## config.mk

```make
export PLATFORM = asap7
export DESIGN_NAME = nand_phy_async_seq
export DESIGN_NICKNAME = d
export VERILOG_FILES = /design/src/rtl/nand_phy_async_seq.sv
export SDC_FILE = /design/constraint.sdc
export NUM_CORES = 1
export LEC_CHECK = 0
export BUFFER_PORTS_ARGS = -buffer_cell BUFx2_ASAP7_75t_R
export CAP_MARGIN = 20
export CORE_UTILIZATION = 55
export CORNER = BC
export CTS_CLUSTER_DIAMETER = 25
export DETAILED_ROUTE_END_ITERATION = 10
export PLACE_DENSITY = 0.78
export RECOVER_POWER = 100
export SYNTH_ARGS = -nofsm -noshare
export SYNTH_HDL_FRONTEND = slang
export SYNTH_SLANG_ARGS = --single-unit
```

## constraint.sdc

```tcl
# times in ps, capacitances in fF
create_clock -name clk0 -period 360 [get_ports clk0]
set_clock_uncertainty 15 [all_clocks]
set_input_delay 108 -clock clk0 [delete_from_list [all_inputs] [get_ports clk0]]
set_output_delay 108 -clock clk0 [all_outputs]
set_load 1 [all_outputs]
```

## src/rtl/nand_phy_async_seq.sv

```systemverilog
// Asynchronous SDR NAND latch-cycle sequencer: turns CMD/ADDR/DATA requests
// into timed CE#/CLE/ALE/WE#/DQ waveforms driven to the pin IOBs.
module nand_phy_async_seq #(
  parameter int DQ_WIDTH  = 8,
  parameter int NUM_CE    = 8,
  parameter int CE_SEL_W  = 3,
  parameter int T_CS      = 2,
  parameter int T_SETUP   = 1,
  parameter int T_WP      = 2,
  parameter int T_WH      = 2,
  parameter int T_CE_IDLE = 3
) (
  input  logic                clk0,
  input  logic                rst0,
  input  logic                req_valid,
  output logic                req_ready,
  input  logic [1:0]          req_type,
  input  logic [DQ_WIDTH-1:0] req_data,
  input  logic [CE_SEL_W-1:0] req_ce,
  input  logic                req_last,
  output logic                cle,
  output logic                ale,
  output logic                wrn,
  output logic [NUM_CE-1:0]   cen,
  output logic [DQ_WIDTH-1:0] dq_out,
  output logic                dq_oe_n,
  output logic                busy,
  output logic                err
);

  typedef enum logic [2:0] {
    IDLE, CE_SETUP, SETUP, WE_LOW,
    WE_HIGH, HOLD_CE, CE_RELEASE, CE_SWITCH
  } state_t;

  localparam logic [7:0] C_CS   = 8'(T_CS - 1);
  localparam logic [7:0] C_SU   = 8'(T_SETUP - 1);
  localparam logic [7:0] C_WP   = 8'(T_WP - 1);
  localparam logic [7:0] C_WH   = 8'(T_WH - 1);
  localparam logic [7:0] C_IDLE = 8'(T_CE_IDLE - 1);

  state_t                state_q, state_d;
  logic [7:0]            cnt_q, cnt_d;
  logic [1:0]            type_q, type_d;
  logic [DQ_WIDTH-1:0]   data_q, data_d;
  logic [CE_SEL_W-1:0]   ce_q, ce_d;
  logic                  last_q, last_d;
  logic                  cle_d, ale_d, wrn_d;
  logic                  oe_n_d, busy_d, err_d, ready_d;
  logic [NUM_CE-1:0]     cen_d;
  logic [DQ_WIDTH-1:0]   dq_d;
  logic                  accept, illegal, expired;
  logic                  sel, drive;

  always_comb begin
    accept  = req_valid & req_ready;
    illegal = (req_type == 2'b11) ||
              ({1'b0, req_ce} >= (CE_SEL_W+1)'(NUM_CE));
    expired = (cnt_q == 8'd0);
    state_d = state_q;
    cnt_d   = cnt_q;
    type_d  = type_q;
    data_d  = data_q;
    ce_d    = ce_q;
    last_d  = last_q;
    err_d   = accept & illegal;
    if (accept && !illegal) begin
      type_d = req_type;
      data_d = req_data;
      ce_d   = req_ce;
      last_d = req_last;
    end
    unique case (state_q)
      IDLE: begin
        if (accept && !illegal) begin
          state_d = CE_SETUP;
          cnt_d   = C_CS;
        end
      end
      CE_SETUP: begin
        if (expired) begin
          state_d = SETUP;
          cnt_d   = C_SU;
        end else cnt_d = cnt_q - 8'd1;
      end
      SETUP: begin
        if (expired) begin
          state_d = WE_LOW;
          cnt_d   = C_WP;
        end else cnt_d = cnt_q - 8'd1;
      end
      WE_LOW: begin
        if (expired) begin
          state_d = WE_HIGH;
          cnt_d   = C_WH;
        end else cnt_d = cnt_q - 8'd1;
      end
      WE_HIGH: begin
        if (expired) begin
          state_d = last_q ? CE_RELEASE : HOLD_CE;
          cnt_d   = C_IDLE;
        end else cnt_d = cnt_q - 8'd1;
      end
      HOLD_CE: begin
        // Same CE skips the chip-select setup; a new CE must idle first
        if (accept && !illegal) begin
          if (req_ce == ce_q) begin
            state_d = SETUP;
            cnt_d   = C_SU;
          end else begin
            state_d = CE_SWITCH;
            cnt_d   = C_IDLE;
          end
        end
      end
      CE_RELEASE: begin
        if (expired) state_d = IDLE;
        else cnt_d = cnt_q - 8'd1;
      end
      CE_SWITCH: begin
        if (expired) begin
          state_d = CE_SETUP;
          cnt_d   = C_CS;
        end else cnt_d = cnt_q - 8'd1;
      end
      default: state_d = IDLE;
    endcase

    // Pin values follow the next state so every output is a flop
    sel   = (state_d == CE_SETUP) || (state_d == SETUP) ||
            (state_d == WE_LOW) || (state_d == WE_HIGH) ||
            (state_d == HOLD_CE);
    drive = (state_d == SETUP) || (state_d == WE_LOW) ||
            (state_d == WE_HIGH);
    cen_d = '1;
    if (sel) begin
      for (int i = 0; i < NUM_CE; i++) begin
        if (ce_d == CE_SEL_W'(i)) cen_d[i] = 1'b0;
      end
    end
    cle_d   = drive && (type_d == 2'b00);
    ale_d   = drive && (type_d == 2'b01);
    wrn_d   = (state_d != WE_LOW);
    oe_n_d  = !drive;
    dq_d    = drive ? data_d : dq_out;
    ready_d = (state_d == IDLE) || (state_d == HOLD_CE);
    busy_d  = (state_d != IDLE);
  end

  always_ff @(posedge clk0 or posedge rst0) begin
    if (rst0) begin
      state_q   <= IDLE;
      cnt_q     <= 8'd0;
      type_q    <= 2'b00;
      data_q    <= '0;
      ce_q      <= '0;
      last_q    <= 1'b0;
      cle       <= 1'b0;
      ale       <= 1'b0;
      wrn       <= 1'b1;
      cen       <= '1;
      dq_out    <= '0;
      dq_oe_n   <= 1'b1;
      busy      <= 1'b0;
      err       <= 1'b0;
      req_ready <= 1'b1;
    end else begin
      state_q   <= state_d;
      cnt_q     <= cnt_d;
      type_q    <= type_d;
      data_q    <= data_d;
      ce_q      <= ce_d;
      last_q    <= last_d;
      cle       <= cle_d;
      ale       <= ale_d;
      wrn       <= wrn_d;
      cen       <= cen_d;
      dq_out    <= dq_d;
      dq_oe_n   <= oe_n_d;
      busy      <= busy_d;
      err       <= err_d;
      req_ready <= ready_d;
    end
  end

endmodule

```

# [Yosys cells after proc, flatten, opt, wreduce, memory -nomap -nowiden]
# Index checks and enable logic that the tools add are counted.
[classes] addsub=1 n_eq_ne=26 mux=31 bitwise_logic=2 n_reduce_logical=20
[ops] op="8-bit two-way mux" n=8
[ops] op="8-bit case mux with 6 select lines" n=1
[ops] op="3-bit equality test (second input constant)" n=10
[ops] op="3-bit two-way mux" n=10
[ops] op="3-bit case mux with 8 select lines" n=1
[ops] op="3-bit by 2-bit equality test with 1-bit output (second input constant)" n=6
[ops] op="3-bit by 1-bit equality test with 1-bit output (second input constant)" n=3
[ops] op="3-bit zero test" n=3
[ops] op="8-bit zero test" n=1
[ops] op="1-bit two-way mux" n=8
[ops] op="8-bit by 1-bit subtractor with 8-bit output (second input constant)" n=1
[ops] op="1-bit logical OR" n=7
[ops] op="2-bit two-way mux" n=3
[ops] op="2-bit inequality test (second input constant)" n=3
[ops] op="3-bit equality test" n=1
[ops] op="1-bit logical AND" n=3
[ops] op="3-bit by 2-bit inequality test with 1-bit output (second input constant)" n=1
[ops] op="3-bit AND reduction" n=1
[ops] op="3-bit nonzero test" n=1
[ops] op="3-bit OR reduction" n=1
[ops] op="1-bit AND" n=2
[ops] op="2-bit by 1-bit equality test with 1-bit output (second input constant)" n=1
[ops] op="2-bit equality test (second input constant)" n=1
[ops] op="1-bit zero test" n=2
[ops] op="2-bit zero test" n=1
[totals] register_bits=48 inputBits=17 out_inout_bits=23 elab_cells=95

# [Logic depth before layout (Yosys ltp)]
# Gate-level depths: netlist of run 1.
[logic_depth] ltp_word=11 mapped_depth=10 mapped_depth_nobuf=9

# [Worst setup path before layout of run 1]
# Ideal clock, no wire load.
[synth_timing] kind="input -> register" from="input port req_type[0]" to="register cnt_q[6]" arrival_ps=286.6 required_time_ps=330.3 path_slack_ps=43.8 cell_stages=8 path_buffers=1 cell_sequence="AND2x2 OR3x1 BUFx2 AOI211x1 AND4x1 AND4x1 XNOR2x2 AND2x2"
[synth_via] elab_chain_len=5 elab_cells_between_ends=6 classes_between="3 x eq/ne; 3 x reduce/logical"
[synth_rtl] element="start: declaration" line_no="17" rtl="input logic [1:0] req_type,"
[synth_rtl] element="2-bit equality test (*)" line_no="57" rtl="illegal = (req_type == 2'b11) ||"
[synth_rtl] element="1-bit zero test (*)" line_no="75, 106"
[synth_rtl] element="1-bit logical AND (*)" line_no="75, 106"
[synth_rtl] element="2-bit inequality test (no source line)"
[synth_rtl] element="3-bit AND reduction (no source line) (*)"
[synth_rtl] element="end signal: assignment" line_no="169" rtl="cnt_q <= cnt_d;"
[synth_rtl] element="end: declaration" line_no="43" rtl="logic [7:0] cnt_q, cnt_d;"
# Every way passes the cells marked *; elsewhere a longest branch is shown, timed or not.
# A chain may end at the register's enable or synchronous reset.

# [Worst setup path in the final report of run 1]
[layout_timing] from="register cnt_q[0]" to="register dq_out[7]"
[layout_via] elab_chain_len=6 elab_cells_between_ends=13 classes_between="3 x eq/ne; 7 x mux; 3 x reduce/logical"
[layout_rtl] element="8-bit zero test (*)" line_no="59" rtl="expired = (cnt_q == 8'd0);"
[layout_rtl] element="3-bit two-way mux (tied with other cells)" line_no="121" rtl="if (expired) begin"
[layout_rtl] element="3-bit case mux with 8 select lines (*)" line_no="73" rtl="unique case (state_q)"
[layout_rtl] element="3-bit by 2-bit equality test with 1-bit output" line_no="133" rtl="drive = (state_d == SETUP) || (state_d == WE_LOW) ||"
[layout_rtl] element="1-bit logical OR" line_no="133"
[layout_rtl] element="1-bit logical OR (*)" line_no="133"
[layout_rtl] element="end signal: assignment" line_no="178" rtl="dq_out <= dq_d;"
[layout_rtl] element="end: declaration" line_no="25" rtl="output logic [DQ_WIDTH-1:0] dq_out,"
# Marks and branches as above.

==> reports/metrics.csv, run 1 <==
stage,metric,value,unit
outcome,status,finished clean,
setup_path,worst setup path class,flip-flop to flip-flop,
logic_synthesis,most frequent cell after synthesis,DFFASRHQNx1,
setup_path,Crit Path Max Fanout,17,
logic_synthesis,Yosys reg bits,48,
clock_tree,root buffer cell,BUFx2,
floorplan,initial core utilization,56.8,%
clock_tree,Setup Buffers After CTS,0,
placement,Final HPWL DP,462,um
cells_and_area,Area Overhead vs Synth,17.8,%
cells_and_area,register area,18.2,um^2
detailed_routing,First-pass DRT Iterations,3,
detailed_routing,DR vias/cell,6.28,
cells_and_area,multi-input logic area,16.8,um^2
clock_tree,clk buf depth,2,
timing,Tmin final,318,ps
setup_path,crit path cell chain,AND4x1 > NAND2x1 > OR4x1 > AND3x2 > INVx1 > NAND2x2 > OA211x2 > AOI21x1,
floorplan,Die X,10.3,um
cells_and_area,Final #Nets,362,
detailed_routing,drt initial violations,66,
clock_tree,H-tree depth,2,
timing,setup TNS after final layout,0,ps
logic_synthesis,Synth Cell Area,37.7,um^2
detailed_routing,per-cell routed wire length,1.51,um
detailed_routing,DR vias,2549,
timing,Final period util,88.2,%
clock_tree,CTS Sinks,48,
timing,Max Slew Vio Count,0,
logic_synthesis,Mapped Avg Cell Area,0.147,um^2
worst_hold_path,HP Class,flip-flop to flip-flop,
floorplan,core area,66.5,um^2
clock_tree,clk slew on worst S/H paths,35,ps
global_route,vias in the first global route,2327,
timing,normalized max-slew margin,48.0,%
timing,Hold Fails Final Rpt,0,
clock_tree,"Clk Latency, worst-skew pair",43,ps
setup_path,CP Capture Type,flip-flop,
global_route,largest net degree at the start of global routing,49,
timing,f_max,3150,MHz
clock_tree,CTS tree,built,
floorplan,Ports,40,
logic_synthesis,post-synthesis sequential area ratio,48.2,%
logic_synthesis,Synth area leaders,"DFFASRHQNx1 (48%), AO21x1 (5.6%), NOR2x1 (5.1%)",
setup_path,type of origin of the critical path,flip-flop,
global_route,first-pass GRT wire length,1050,um
placement,RePlAce Congestion,0.531,
setup_path,crit path DAT,331,ps
floorplan,Core Rows,30,
logic_synthesis,ys async rst share,100,%
clock_tree,post-CTS resize count,0,
cells_and_area,Ant. Diodes,0,
clock_tree,number of CTS-inserted buffers,5,
power_and_ir_drop,peak supply drop,5940,uV
power_and_ir_drop,Leak Pwr,20.9,nW
detailed_routing,drt total wl,612,um
logic_synthesis,cell taking the most area after synthesis,DFFASRHQNx1,
clock_tree,CTS Hold Bufs,0,
setup_path,CP required,374,ps
setup_path,Worst path max stage delay,63,ps
cells_and_area,layout cell share with drive strength beyond 1,31.5,%
setup_path,family with the most delay on the worst path,simple AND/OR/NAND/NOR gates,
floorplan,Vert. Die Dim,10.3,um
timing,RSZ-0062 raised after global routing,false,
placement,Buffers on Ports,39,
global_route,gr usage total,7.33,%
detailed_routing,post-route antenna net violation count,0,
logic_synthesis,Ys Warns,1,
cells_and_area,FILL cells,369,
logic_synthesis,top cell type's share of synthesized area,48.2,%
detailed_routing,residual DRC count,0,
timing,slew of the pin with the lowest slew margin,166,ps
global_route,grt total ovfl,0,
run,maxcap violations,0,
setup_path,Crit path buffers/inverters,1,
logic_synthesis,cell count after synthesis,257,
logic_synthesis,synth cell count leaders,"DFFASRHQNx1 (48), INVx1 (36), AO21x1 (24)",
logic_synthesis,post-synth cell types,36,
floorplan,die area,106,um^2
power_and_ir_drop,Pwr Total,1.19,mW
logic_synthesis,"Top FF cell, synth",DFFASRHQNx1,
power_and_ir_drop,power per cell area,26800,nW/um^2
setup_path,slowest CP cell,DFFASRHQNx1,
timing,count of final setup violators,0,
==> path summary, 6_finish.rpt <==
check                      startpoint         to  slack [ps]  depth (start not counted)
hold / removal               cnt_q[7]   cnt_q[7]          23                          1
setup reg to reg             cnt_q[0]  dq_out[7]          42                          8
min in group asynchronous        rst0       busy          93                          3
hold reg to reg              cnt_q[7]   cnt_q[7]          23                          1
setup / recovery             cnt_q[0]  dq_out[7]          42                          8
max in group asynchronous        rst0        wrn         165                          3
==> cell usage in the layout (no fill, tap or decap), types with 3 or more instances in the layout <==
cell / n
AND2x2: 12
AND3x1: 10
AND4x1: 4
AO21x1: 24
BUFx2: 48
DFFASRHQNx1: 48
INVx1: 39
NAND2x1: 14
NOR2x1: 22
OA211x2: 3
OA21x2: 17
OA22x2: 8
OR2x2: 4
OR4x1: 9
TIEHIx1: 48
XNOR2x2: 3
XOR2x2: 3
==> cell type report <==
cell class	count	area share (%)
Sequential cell	48	40.9
Tie cell	48	4.72
Clock buffer	5	0.819
Clock inverter	3	0.623
Timing Repair Buffer	44	7.24
Inverter	40	3.97
Multi-Input combinational cell	158	37.8
Tap cell	60	3.93
==> registers in the layout, indices dropped and copies added (netlist names) <==
name,flops
last_q,1
cen,8
state_q,3
dq_oe_n,1
busy,1
cle,1
ce_q,3
data_q,8
type_q,2
dq_out,8
ale,1
err,1
req_ready,1
wrn,1
cnt_q,8
==> cells by family after synthesis <==
kind of cell,Yosys count,share of synthesized area (%)
XOR/XNOR,6,2.55
AND/OR/NAND/NOR,86,21.9
flip-flops,48,48.2
AO/OA/AOI/OAI,66,20.1
buffers and inverters,50,7.11
other,1,0.116
==> metrics by stage <==
step | instances | setup WS [ps] | hold slack [ps] | utilization, % | cell area, um^2
2_1_floorplan | 304 | 43.8 | 20.3 | - | 39.8
3_3_place_gp | 398 | 34.3 | 22.5 | 66.2 | 44.0
3_5_place_dp | 398 | 31.4 | 22.8 | 66.2 | 44.0
4_1_cts | 406 | 74.0 | 22.6 | 67.1 | 44.6
5_1_grt | 406 | 32.9 | 24.7 | 66.9 | 44.5
6_report | 406 | 42.3 | 23.3 | 66.9 | 44.5
==> metal layers <==
layer  vias up  track usage [%]  part of all wire [%]  wire, um
M1         990                -                     -         -
M2        1393             17.2                    39       240
M3         145             14.2                    49       299
M4          21             2.13                   8.0        49
M5           0             2.34                   3.8        23
M6           0                0                     0         0
M7           -                0                     0         0
==> power breakdown <==
part	leakage [nW]	switching [mW]	internal [mW]	total, mW
Combinational	14.8	0.346	0.350	0.696
Sequential	5.70	0.0753	0.325	0.401
Clock	0.429	0.0697	0.0260	0.0957
Total	20.9	0.491	0.702	1.19
Power figures use the tool's default switching activity.
==> inputs of run 2 (changes only) <==
- BUFFER_PORTS_ARGS: -buffer_cell BUFx2_ASAP7_75t_R -> not set
- CELL_PAD_IN_SITES_DETAIL_PLACEMENT: not set -> 0
- CELL_PAD_IN_SITES_GLOBAL_PLACEMENT: not set -> 1
- CORE_UTILIZATION: 55 -> 51
- DONT_BUFFER_PORTS: not set -> 1
- PLACE_DENSITY: 0.78 -> 0.81
==> run 2 against run 1 <==
Maximum frequency grew 7.0%. Power decreased by 3.5%. Non-clock buffer count is 39 lower. Register-to-register slack improved by 21 ps.
==> reports/metrics.csv, run 2 (synthesized netlist as in run 1, its figures left out) <==
stage,metric,value,unit,change
outcome,status,finished clean,,
floorplan,Die X,10.6,um,+3.1%
power_and_ir_drop,Switching Power,0.482,mW,-1.8%
setup_path,R2R Path Start,cnt_q[0],,
timing,setup TNS after final layout,0,ps,unchanged
clock_tree,CTS Hold Bufs,0,,unchanged
floorplan,Core Rows,31,,+3.3%
detailed_routing,DR vias,2363,,-7.3%
clock_tree,clk buf depth,2,,unchanged
clock_tree,clk slew on worst S/H paths,35,ps,about the same
detailed_routing,drt total wl,627,um,+2.5%
detailed_routing,per-cell routed wire length,1.70,um,+13%
detailed_routing,post-route antenna net violation count,0,,unchanged
timing,Hold Fails Final Rpt,0,,unchanged
cells_and_area,Final #Nets,323,,-11%
worst_hold_path,min-delay src,cnt_q[7],,
run,maxcap violations,0,,unchanged
placement,Final HPWL DP,461,um,-0.22%
clock_tree,number of CTS-inserted buffers,5,,unchanged
setup_path,crit path cell chain,AND4x1 > AND5x1 > OA21x2 > AOI221x1 > INVx1 > OA21x2 > OA211x2,,
placement,Buffers on Ports,0,,-100%
floorplan,core area,71.4,um^2,+7.4%
setup_path,CP required,374,ps,about the same
setup_path,slowest CP cell,DFFASRHQNx1,,
timing,slew of the pin with the lowest slew margin,173,ps,+6.44 ps
detailed_routing,M4 routed WL,52,um,+6.1%
power_and_ir_drop,Pwr Total,1.15,mW,-3.5%
power_and_ir_drop,peak supply drop,6020,uV,+1.4%
detailed_routing,drt initial violations,62,,-6.1%
clock_tree,CTS Sinks,48,,unchanged
timing,Max Slew Vio Count,0,,unchanged
placement,RePlAce Congestion,0.553,,+4.1%
power_and_ir_drop,Seq pwr share,34.8,%,+1.2 points
placement,post-place setup slack,31.8,ps,+0.377 ps
clock_tree,CTS tree,built,,
timing,RSZ-0062 raised after global routing,false,,
timing,normalized max-slew margin,46.0,%,-2.0 points
clock_tree,Setup Buffers After CTS,0,,unchanged
setup_path,family with the most delay on the worst path,compound AO/OA/AOI/OAI gates,,
global_route,largest net degree at the start of global routing,49,,unchanged
detailed_routing,DRT M2 WL,244,um,+1.7%
clock_tree,root buffer cell,BUFx2,,
timing,fin worst setup slack,63.1,ps,+20.8 ps
detailed_routing,First-pass DRT Iterations,4,,+1
timing,f_max,3370,MHz,+7.0%
power_and_ir_drop,Leak Pwr,18.7,nW,-11%
global_route,gr usage total,6.99,%,-0.34 points
power_and_ir_drop,power per cell area,27400,nW/um^2,+2.4%
clock_tree,post-CTS resize count,0,,unchanged
worst_hold_path,HP Class,flip-flop to flip-flop,,
setup_path,worst setup path class,flip-flop to flip-flop,,
floorplan,Vert. Die Dim,10.6,um,+3.1%
timing,count of final setup violators,0,,unchanged
cells_and_area,most frequent cells in the layout,"DFFASRHQNx1 (48), TIEHIx1 (48), INVx1 (38), AO21x1 (24), NOR2x1 (22)",,
power_and_ir_drop,Logic pwr share,56.8,%,-1.6 points
global_route,vias in the first global route,2204,,-5.3%
floorplan,initial core utilization,52.9,%,-3.9 points
setup_path,Worst path max stage delay,63,ps,about the same
setup_path,CP Capture Type,flip-flop,,
setup_path,Crit Path Max Fanout,13,,-4
setup_path,type of origin of the critical path,flip-flop,,
cells_and_area,FILL cells,413,,+12%
global_route,grt total ovfl,0,,unchanged
clock_tree,"Clk Latency, worst-skew pair",43,ps,about the same
floorplan,die area,112,um^2,+6.3%
detailed_routing,M3 WL,307,um,+2.7%
setup_path,worst setup path start,cnt_q[0],,
cells_and_area,Area Overhead vs Synth,11.0,%,
clock_tree,H-tree depth,2,,unchanged
detailed_routing,DR vias/cell,6.40,,+2.0%
setup_path,Crit path buffers/inverters,1,,unchanged
timing,Tmin final,297,ps,-20.8 ps
global_route,first-pass GRT wire length,1020,um,-2.7%
setup_path,crit path DAT,311,ps,-21 ps
power_and_ir_drop,clock network power share,8.4,%,+0.4 points
cells_and_area,layout cell share with drive strength beyond 1,23.1,%,-8.4 points
detailed_routing,residual DRC count,0,,unchanged
floorplan,Ports,40,,unchanged
power_and_ir_drop,sw frac,41.9,%,+0.74 points
cells_and_area,Ant. Diodes,0,,unchanged
setup_path,most used cell along the critical path,OA21x2,,
power_and_ir_drop,P_int,0.668,mW,-4.7%
timing,Final period util,82.5,%,-5.8 points
## run 2: power groups by stage
stage	logic, mW	registers, mW	clock network [mW]
floorplan	0.638	0.385	0
global placement	0.654	0.407	0
detailed placement	0.657	0.407	0
CTS	0.660	0.401	0.0975
global route	0.684	0.407	0.103
finish	0.653	0.401	0.0964
## run 2: worst paths after layout
kind | endpoint | cells past startpoint | slack [ps]
max | cle | 7 | 63
max reg2reg | cle | 7 | 63
min | cnt_q[7] | 1 | 22
min in group asynchronous | err | 2 | 78
min reg2reg | cnt_q[7] | 1 | 22
max in group asynchronous | wrn | 2 | 176
## run 2: metrics by stage
step           std cells  cell area [um^2]  hold WS [ps]  utilization, %
2_1_floorplan        304              39.8          20.3               -
3_3_place_gp         361              41.2          22.4            57.7
3_5_place_dp         361              41.2          22.5            57.7
4_1_cts              369              42.0          22.5            58.9
5_1_grt              369              41.9          23.7            58.7
6_report             369              41.9          22.2            58.7
## run 2: metal layers
| metal | GRT usage [%] | vias up | part of all wire [%] |
|---|---|---|---|
| M1 | - | 912 | - |
| M2 | 15.0 | 1315 | 39 |
| M3 | 14.3 | 113 | 49 |
| M4 | 2.50 | 23 | 8.3 |
| M5 | 2.42 | 0 | 3.7 |
| M6 | 0 | 0 | 0 |
| M7 | 0 | - | 0 |
## run 2: cell type report
class / count / area (um^2) / share of cell area (%)
tie cells: 48 / 2.10 / 5.01
repair buffers: 5 / 0.379 / 0.904
well taps: 62 / 1.81 / 4.31
clock inverters: 3 / 0.467 / 1.11
clock buffers: 5 / 0.365 / 0.870
inverters: 40 / 1.79 / 4.28
flip-flops and latches: 48 / 18.2 / 43.4
multi-input cells: 158 / 16.8 / 40.1
==> inputs of run 3 (changes only) <==
- ABC_AREA: not set -> 1
- CORE_UTILIZATION: 51 -> 46
- PLACE_DENSITY: 0.81 -> 0.78
- clock period: 360 -> 270 ps (I/O delays scaled with it)
==> run 3 against run 2 <==
Sequential share of layout area shrank 5.0 points. Combinational power down 95%. Design area is 13% higher. Via count rose by 3.3%. Critical path depth up 3. Clock power grew 33%. Synthesized area rose by 10%. Power is 69% lower. Wire length up 8.1%. Flip-flop and latch count did not move. Hold slack worse by 5.7 ps. Critical endpoint is now cen[3]. Largest cell class is now multi-input combinational cells.
==> reports/metrics.csv, run 3 <==
stage,metric,value,unit,change
logic_synthesis,post-synthesis sequential area ratio,43.8,%,-4.4 points
clock_tree,number of CTS-inserted buffers,5,,unchanged
placement,post-place setup slack,4.50,ps,-27.3 ps
setup_path,Worst path max stage delay,57,ps,-6 ps
timing,fin worst setup slack,8.91,ps,-54.2 ps
timing,setup TNS after final layout,0,ps,unchanged
detailed_routing,residual DRC count,0,,unchanged
logic_synthesis,synth cell count leaders,"DFFASRHQNx1 (48), INVx1 (46), NOR2x1 (44)",,
logic_synthesis,"synthesized-area fraction occupied by ao, oa, aoi and oai cells",17.4,%,-2.8 points
setup_path,CP Capture Type,flip-flop,,
global_route,grt total ovfl,0,,unchanged
floorplan,Die X,11.5,um,+8.5%
floorplan,Ports,40,,unchanged
cells_and_area,Layout Cells excl Fill,425,,+15%
logic_synthesis,Yosys reg bits,48,,unchanged
global_route,vias in the first global route,2455,,+11%
timing,f_max,3830,MHz,+14%
placement,Buffers on Ports,0,,unchanged
clock_tree,post-CTS resize count,0,,unchanged
setup_path,crit path cell chain,NAND2x1 > NOR2x2 > AOI21x1 > NAND2x1 > NAND2x1 > NOR2x2 > INVx3 > NAND2x2 > AND2x4 > NAND2x2,,
outcome,status,finished clean,,
logic_synthesis,top cell type's share of synthesized area,43.8,%,-4.4 points
logic_synthesis,"Top FF cell, synth",DFFASRHQNx1,,
detailed_routing,drt total wl,678,um,+8.1%
logic_synthesis,cell count after synthesis,287,,+12%
power_and_ir_drop,Pwr Total,0.361,mW,-69%
cells_and_area,Final Util,54.6,%,-4.1 points
logic_synthesis,combinational family with the most area after synthesis,simple AND/OR/NAND/NOR gates,,
placement,Placed Cells,413,,+14%
detailed_routing,post-route antenna net violation count,0,,unchanged
clock_tree,"Clk Latency, worst-skew pair",43,ps,about the same
clock_tree,CTS Sinks,48,,unchanged
detailed_routing,First-pass DRT Iterations,3,,-1
floorplan,core area,86.8,um^2,+21%
setup_path,Crit Path Max Fanout,8,,-5
cells_and_area,layout cell share with drive strength beyond 1,23.2,%,+0.12 points
cells_and_area,most frequent cells in the layout,"DFFASRHQNx1 (48), TIEHIx1 (48), INVx1 (46), NOR2x1 (45), AOI21x1 (24)",,
clock_tree,clk buf depth,2,,unchanged
global_route,first-pass GRT wire length,1140,um,+12%
clock_tree,H-tree depth,2,,unchanged
cells_and_area,Area Overhead vs Synth,14.0,%,
global_route,largest net degree at the start of global routing,27,,-45%
timing,normalized max-slew margin,68.4,%,+22 points
placement,RePlAce Congestion,0.566,,+2.4%
detailed_routing,per-cell routed wire length,1.60,um,-6.1%
timing,slew of the pin with the lowest slew margin,101,ps,-71.5 ps
setup_path,family with the most delay on the worst path,simple AND/OR/NAND/NOR gates,,
setup_path,slowest CP cell,DFFASRHQNx1,,
timing,Final period util,96.7,%,+14 points
logic_synthesis,cell taking the most area after synthesis,DFFASRHQNx1,,
run,maxcap violations,0,,unchanged
timing,RSZ-0062 raised after global routing,false,,
floorplan,Core Rows,34,,+9.7%
clock_tree,root buffer cell,BUFx2,,
clock_tree,CTS Hold Bufs,0,,unchanged
clock_tree,clk slew on worst S/H paths,34,ps,about the same
worst_hold_path,HP Class,input port to async pin,,
setup_path,CP required,283,ps,-91 ps
power_and_ir_drop,peak supply drop,2210,uV,-63%
timing,Hold Fails Final Rpt,0,,unchanged
timing,Max Slew Vio Count,0,,unchanged
logic_synthesis,most frequent cell after synthesis,DFFASRHQNx1,,
clock_tree,Setup Buffers After CTS,0,,unchanged
logic_synthesis,simple-gate share of the synthesized area,29.1,%,+7.2 points
detailed_routing,DR vias,2442,,+3.3%
setup_path,type of origin of the critical path,flip-flop,,
setup_path,crit path DAT,274,ps,-37 ps
detailed_routing,drt initial violations,71,,+15%
power_and_ir_drop,Leak Pwr,26.7,nW,+42%
logic_synthesis,Ys Warns,1,,unchanged
floorplan,Vert. Die Dim,11.5,um,+8.5%
timing,Tmin final,261,ps,-35.8 ps
cells_and_area,register area,18.2,um^2,unchanged
detailed_routing,DR vias/cell,5.75,,-10%
logic_synthesis,post-synth cell types,26,,-28%
cells_and_area,FILL cells,487,,+18%
setup_path,Crit path buffers/inverters,1,,unchanged
floorplan,initial core utilization,47.9,%,-5.0 points
setup_path,most used cell along the critical path,NAND2x1,,
logic_synthesis,xor/xnor share of the synthesized area,2.32,%,-0.23 points
logic_synthesis,ys async rst share,100,%,unchanged
power_and_ir_drop,power per cell area,7620,nW/um^2,-72%
clock_tree,CTS tree,built,,
floorplan,die area,132,um^2,+18%
logic_synthesis,Mapped Avg Cell Area,0.145,um^2,-1.4%
cells_and_area,Ant. Diodes,0,,unchanged
cells_and_area,multi-input logic area,20.1,um^2,+20%
timing,count of final setup violators,0,,unchanged
setup_path,worst setup path class,flip-flop to flip-flop,,
global_route,gr usage total,6.51,%,-0.48 points
cells_and_area,Final #Nets,373,,+15%
detailed_routing,DRT M2 WL,246,um,+0.82%
logic_synthesis,Synth Cell Area,41.6,um^2,+10%
placement,Final HPWL DP,556,um,+21%
detailed_routing,M4 routed WL,44,um,-15%
detailed_routing,M3 WL,360,um,+17%
logic_synthesis,post-synthesis adder-cell area fraction,0,%,unchanged
logic_synthesis,Synth area leaders,"DFFASRHQNx1 (44%), NOR2x1 (9.3%), AOI21x1 (6.7%)",,
## run 3: report_power, final
group          internal (mW)  total [mW]  leakage, nW  switching, mW
Sequential             0.201       0.202         5.75       0.000967
Clock                 0.0363       0.128        0.408         0.0920
Combinational        0.00803      0.0309         20.5         0.0229
Total                  0.245       0.361         26.7          0.116
## run 3: area by class of cell
| cell class | instances | share of cell area [%] |
|---|---|---|
| timing repair buffer | 19 | 3.76 |
| clock buffer | 6 | 0.923 |
| inverter | 53 | 5.36 |
| multi-input combinational | 181 | 42.5 |
| sequential | 48 | 38.4 |
| clock inverter | 2 | 0.400 |
| tap | 68 | 4.19 |
| tie | 48 | 4.43 |
## run 3: through the flow
stage	hold WS, ps	area (um^2)
floorplan	30.5	43.6
global placement	33.4	46.6
detailed placement	34.2	46.6
CTS	17.6	47.3
global route	14.6	47.4
finish	16.5	47.4
## run 3: worst paths after layout
path,to,startpoint,slack [ps],cells past startpoint
hold reg to reg,type_q[0],type_q[0],34,2
max in group asynchronous,cen[3],rst0,121,2
hold / removal,dq_out[2],rst0,16,1
setup / recovery,cen[3],cnt_q[6],9,10
setup reg to reg,cen[3],cnt_q[6],9,10
min in group clk0,last_q,req_last,21,1
## run 3: cells by family (layout without fill, tap and decap cells)
group / Yosys count / in the layout
XOR/XNOR: 6 / 6
other: 1 / 48
AND/OR/NAND/NOR: 108 / 108
flip-flops: 48 / 48
buffers and inverters: 57 / 80
AO/OA/AOI/OAI: 67 / 67
## run 3: routing by layer
layer,GRT usage (%),vias to the layer above,share of wire (%)
M1,-,975,-
M2,12.8,1370,36
M3,14.3,68,53
M4,2.48,29,6.5
M5,2.01,0,4.0
M6,0,0,0
M7,0,-,0
